$ cat src/rtl/vram_arbiter.sv
// Shares the PPU video RAM between the rendering fetch unit and CPU PPUDATA accesses.
// Optional palette mirroring is enabled by defining VRAM_ARB_PAL_MIRROR_EN.
module vram_arbiter #(
    parameter int unsigned STARVE_MAX = 7,
    parameter int unsigned STARVE_W   = 4
) (
    input  logic        clock,
    input  logic        reset,
    input  logic        ren_req,
    input  logic [13:0] ren_addr,
    output logic        ren_stall,
    output logic        ren_valid,
    output logic [7:0]  ren_data,
    input  logic        cpu_req,
    input  logic        cpu_we,
    input  logic [13:0] cpu_addr,
    input  logic [7:0]  cpu_wdata,
    output logic        cpu_busy,
    output logic        cpu_ack,
    output logic [7:0]  cpu_rdata,
    output logic        ram_we,
    output logic [15:0] ram_w_addr,
    output logic [7:0]  ram_w_data,
    output logic [13:0] ram_r_addr,
    input  logic [7:0]  ram_r_data
);

    typedef enum logic [1:0] {StIdle, StPend, StAck} state_e;

    localparam logic [STARVE_W-1:0] StarveMax = STARVE_W'(STARVE_MAX);

    state_e              state_q, state_d;
    logic [STARVE_W-1:0] starve_q, starve_d;
    logic                lat_we_q, lat_we_d;
    logic [13:0]         lat_addr_q, lat_addr_d;
    logic [7:0]          lat_wdata_q, lat_wdata_d;
    logic                ren_valid_q;
    logic [7:0]          ren_data_q;
    logic [7:0]          cpu_rdata_q;
    logic                grant;
    logic                cpu_slot;
    logic                ren_take;

    // Palette entries 0x10/14/18/1C alias the backdrop entries 0x00/04/08/0C.
    function automatic logic [13:0] pal_map(input logic [13:0] a);
        logic [13:0] r;
        r = a;
`ifdef VRAM_ARB_PAL_MIRROR_EN
        if (a[13:8] == 6'h3F && a[1:0] == 2'b00) begin
            r[4] = 1'b0;
        end
`endif
        return r;
    endfunction

    always_comb begin
        state_d     = state_q;
        starve_d    = starve_q;
        lat_we_d    = lat_we_q;
        lat_addr_d  = lat_addr_q;
        lat_wdata_d = lat_wdata_q;
        grant       = 1'b0;
        unique case (state_q)
            StIdle: begin
                if (cpu_req) begin
                    state_d     = StPend;
                    lat_we_d    = cpu_we;
                    lat_addr_d  = cpu_addr;
                    lat_wdata_d = cpu_wdata;
                end
            end
            StPend: begin
                if (!ren_req || starve_q == StarveMax) begin
                    grant    = 1'b1;
                    state_d  = StAck;
                    starve_d = '0;
                end else if (starve_q != StarveMax) begin
                    starve_d = starve_q + 1'b1;
                end
            end
            StAck: begin
                state_d = StIdle;
            end
            default: begin
                state_d = StIdle;
            end
        endcase
    end

    // Gating with reset keeps the RAM and renderer untouched while reset is held.
    always_comb begin
        cpu_slot   = grant & reset;
        ren_stall  = ren_req & cpu_slot;
        ren_take   = ren_req & ~ren_stall;
        ram_we     = cpu_slot & lat_we_q;
        ram_w_addr = {2'b00, pal_map(lat_addr_q)};
        ram_w_data = lat_wdata_q;
        ram_r_addr = (cpu_slot && !lat_we_q) ? pal_map(lat_addr_q) : pal_map(ren_addr);
    end

    always_ff @(posedge clock) begin
        if (!reset) begin
            state_q     <= StIdle;
            starve_q    <= '0;
            lat_we_q    <= 1'b0;
            lat_addr_q  <= '0;
            lat_wdata_q <= '0;
            ren_valid_q <= 1'b0;
            ren_data_q  <= '0;
            cpu_rdata_q <= '0;
        end else begin
            state_q     <= state_d;
            starve_q    <= starve_d;
            lat_we_q    <= lat_we_d;
            lat_addr_q  <= lat_addr_d;
            lat_wdata_q <= lat_wdata_d;
            ren_valid_q <= ren_take;
            if (ren_take) begin
                ren_data_q <= ram_r_data;
            end
            if (cpu_slot && !lat_we_q) begin
                cpu_rdata_q <= ram_r_data;
            end
        end
    end

    assign ren_valid = ren_valid_q;
    assign ren_data  = ren_data_q;
    assign cpu_rdata = cpu_rdata_q;
    assign cpu_busy  = (state_q != StIdle);
    assign cpu_ack   = (state_q == StAck);

endmodule

$ cat config.mk
export PLATFORM = ihp-sg13g2
export DESIGN_NAME = vram_arbiter
export DESIGN_NICKNAME = d
export VERILOG_FILES = /design/src/rtl/vram_arbiter.sv
export SDC_FILE = /design/constraint.sdc
export NUM_CORES = 1
export LEC_CHECK = 0
export ABC_AREA = 1
export ABC_CLOCK_PERIOD_IN_PS = 1500
export BUFFER_PORTS_ARGS = -buffer_cell sg13g2_buf_2
export CORE_MARGIN = 20
export CORE_UTILIZATION = 40
export CTS_BUF_LIST = sg13g2_buf_16
export CTS_CLUSTER_SIZE = 8
export DETAILED_ROUTE_END_ITERATION = 7
export GPL_TIMING_DRIVEN = 0
export PLACE_DENSITY = 0.77
export SLEW_MARGIN = 40
export SYNTH_ARGS = -nofsm -noshare
export SYNTH_HDL_FRONTEND = slang
export SYNTH_SLANG_ARGS = --single-unit
$ cat constraint.sdc
create_clock -name clock -period 1.5 [get_ports clock]
set_clock_uncertainty 0.15 [all_clocks]
set_input_delay 0.3 -clock clock [delete_from_list [all_inputs] [get_ports clock]]
set_output_delay 0.3 -clock clock [all_outputs]
set_load 0.03 [all_outputs]
==> summary.md <==
| Metric | Value |
|---|---|
| Status | finished with violations |
| Failing checks | negative setup slack |
| Final setup TNS | -1.36 ns |
| Fillers | 517 |
| Relative slew slack | 91.4% |
| Area delta synth->final | 53.6% |
| Synth unique cells | 22 |
| Worst VDD drop | 12.2 mV |
| CTS tree | built |
| Skew-Pair Late Insertion Delay | 0.16 ns |
| Core Region | 0.00995 mm2 |
| Post-route core utilization | 64.0% |
| Register area share after synthesis | 54.3% |
| Post-synth top cells | 48 x inv_1, 47 x o21ai_1, 46 x dfrbpq_1 |
| WL/cell | 23.2 um |
| Crit path DAT | 1.16 ns |
| Row count | 26 |
| Synth Instances | 277 |
| Family with the most delay on the worst path | buffers and inverters |
| Hold Violations, Final | 0 |
| Syn Area/Cell | 15.0 um2 |
| Min cycle time layout | 1.61 ns |
| Reg2reg start | starve_q[2] |
| Slowest cell on crit path | dfrbpq_1 |
| Seq. cell area | 0.00226 mm2 |
| Total global-route track usage | approximately 7.4% |
| Iteration-0 DRC Markers | 106 |
| CP required | between 1 and 1.5 ns |
| Dpl cells | 444 |
| Fmax | 0.620 GHz |
| Critical Path Source Type | register |
| Synth area leaders | dfrbpq_1 54%, o21ai_1 10%, nand2_1 7.2% |
| Synth warn | 1 |
| Least-Margin Pin Slew | 0.215 ns |
| Initial Utilization | 41.7% |
| Reg clk slew, reported paths | around 0.020 ns |
| Max stage delay on crit path | 0.18 ns |
| Remaining global-route overflow | 0 |
| Area of the die | 0.0201 mm2 |
| CP dominant cell by count | buf_16 |
| WHS Endpoint | ram_w_data[0] |
| Hold path start | ram_w_data[0] |
| Metal4 wire len | approximately 260 um |
| Reg2reg path depth | 10 |
| Antenna Cells | 0 |
| Clock root buffer | buf_16 |
| CP Capture Type | output port |
| Multi-input logic area | 0.00143 mm2 |
| Proportion of layout cells with a drive suffix above 1 | 31.9% |
| CTS Sinks | 46 |
| Top cell type's share of synthesized area | 54.3% |
| RD Place Congestion | 0.499 |
| Routed wire length | 11000 um |
| CTS Buf Count | 9 |
| Hold crit path type | register to register |
| Synth Register Bits | 46 |
| Final worst slack | -0.113 ns |
| Wire length on Metal2 | 6790 um |
| Post-DP HPWL | 8860 um |
| Initial antenna violation count | 0 |
| Num ports | 108 |
| Largest net degree at the start of global routing | 9 |
| Crit path kind | register to output port |
| Crit path buf inv count | 4 |
| Post-route ant nets | 0 |
| Synth Flop Type | dfrbpq_1 |
| CTS Buffer Depth | 2 |
| PortBufs | 104 |
| Finished Cell Area | ~0.0064 mm2 |
| Placed inst area | 0.00558 mm2 |
| Pwr Density | 545 mW/mm2 |
| Finished Layout Cells | about 470 |
| DR DRC count | 0 |
| NumNets Final | 522 |
| CP Cell Sequence | nand3_1 -> nand2_1 -> nand4_1 -> buf_4 -> buf_16 -> buf_16 -> o21ai_1 -> buf_2 |
| Most frequent cell after synthesis | inv_1 |
| Hold path cells | 2 |
| Number of H-tree levels | 3 |
| Final setup vio count | 15 |
| Max FO, Critical Path | 8 |
| Max-capacitance violation count | 0 |
| First-pass GRT wire length | between 15000 and 20000 um |
| Cell taking the most area after synthesis | dfrbpq_1 |
| Final worst-path cycle share | 108% |
| Metal3 Routed Length | 3930 um |
| R2r endpoint | ren_data[3] |
| R2r setup slk | 0.09 ns |
| First-pass DRT Iterations | 4 |
| Tap Count | 0 |
| Vias in the first global route | 2349 |
| Die W | 142 um |
| Max-fanout violation count | 0 |
| Die height | 142 um |
| Synth Cell Area | approximately 0.0041 mm2 |
| Setup repair after global routing missed its margin | yes |
| Vias/cell | ~5.0 |
| P_leak | around 270 nW |
| Via count | roughly 2400 |
| Fin. max-slew vios | 0 |
## worst max-delay path by stage
stage                            from        endpoint  slack (ns)  depth (start not counted)
after CTS                 starve_q[0]   ram_r_addr[1]       -0.18                          9
after detailed placement      ren_req   ram_r_addr[1]       -0.42                         10
after floorplan                 reset   ram_r_addr[0]        0.02                          7
after global placement        ren_req          ram_we       0.003                          7
final                     starve_q[2]  ram_r_addr[12]       -0.11                          8
after global routing      starve_q[2]  ram_r_addr[12]       -0.21                          8
## layout by cell type (no fill, tap or decap), drive strengths merged
cell,Yosys,routed
buf,19,167
inv,50,52
o21ai,47,47
tiehi,1,46
dfrbpq,46,46
nand2,46,46
a21oi,28,28
nor2b,16,16
nand4,9,9
nor2,9,9
nand3,2,2
nor3,2,2
tielo,1,2
a22oi,1,1
## power by group
part           switching (mW)  internal, mW
clock                   0.373         0.875
combinational           0.275         0.168
sequential             0.0224          1.76
## worst register-to-register path, delay by kind of cell, from the launching register on
family	cells	stage delay, ns
AOI/OAI and AO/OA	2	0.27
and+or+nand+nor	3	0.23
buffers and inverters	5	0.47
DFF	1	0.18
## flip-flops by register name (all words and copies together), names as in the netlist
| signal | count |
|---|---|
| ram_w_data | 8 |
| lat_we_q | 1 |
| ren_data | 8 |
| starve_q | 4 |
| state_q | 2 |
| lat_addr_q | 14 |
| cpu_rdata | 8 |
| ren_valid | 1 |
## timing repair
item	in CTS	in global routing
pin swaps	6	6
resized for setup	30	9
setup buffers	10	10
endpoints found under the setup margin	18	20
hold buffers	0	0
## stage by stage
step / setup slack, ns / power [mW] / hold slack [ns]
floorplan: 0.0237 / 2.03 / 0.115
detailed placement: -0.424 / 2.21 / 0.130
global placement: 0.00305 / 2.18 / 0.123
finish: -0.113 / 3.47 / 0.135
CTS: -0.184 / 3.49 / 0.138
global route: -0.211 / 3.58 / 0.153
## logic make-up after synthesis
family | after synthesis | share of synthesized area, %
AOI/OAI and AO/OA | 76 | 16.9
buffers and inverters | 69 | 11.3
DFF | 46 | 54.3
other | 2 | 0.350
and+or+nand+nor | 84 | 17.1
## per-layer routing
metal / track usage (%) / share of wire, % / vias up
Metal3: 9.51 / 36 / 59
Metal2: 21.6 / 62 / 1062
Metal1: - / - / 1259
Metal5: 0 / 0 / -
Metal4: 0 / 2.3 / 0
## layout make-up
type / count / share of cell area [%]
buffer: 18 / 3.67
clock buffer: 9 / 6.41
clock inverter: 2 / 0.171
inverter: 50 / 4.38
multi-input combinational: 160 / 22.5
sequential: 46 / 35.4
tie: 48 / 5.47
timing repair buffer: 140 / 22.0
Note: power is estimated with default switching activity, not from simulation.
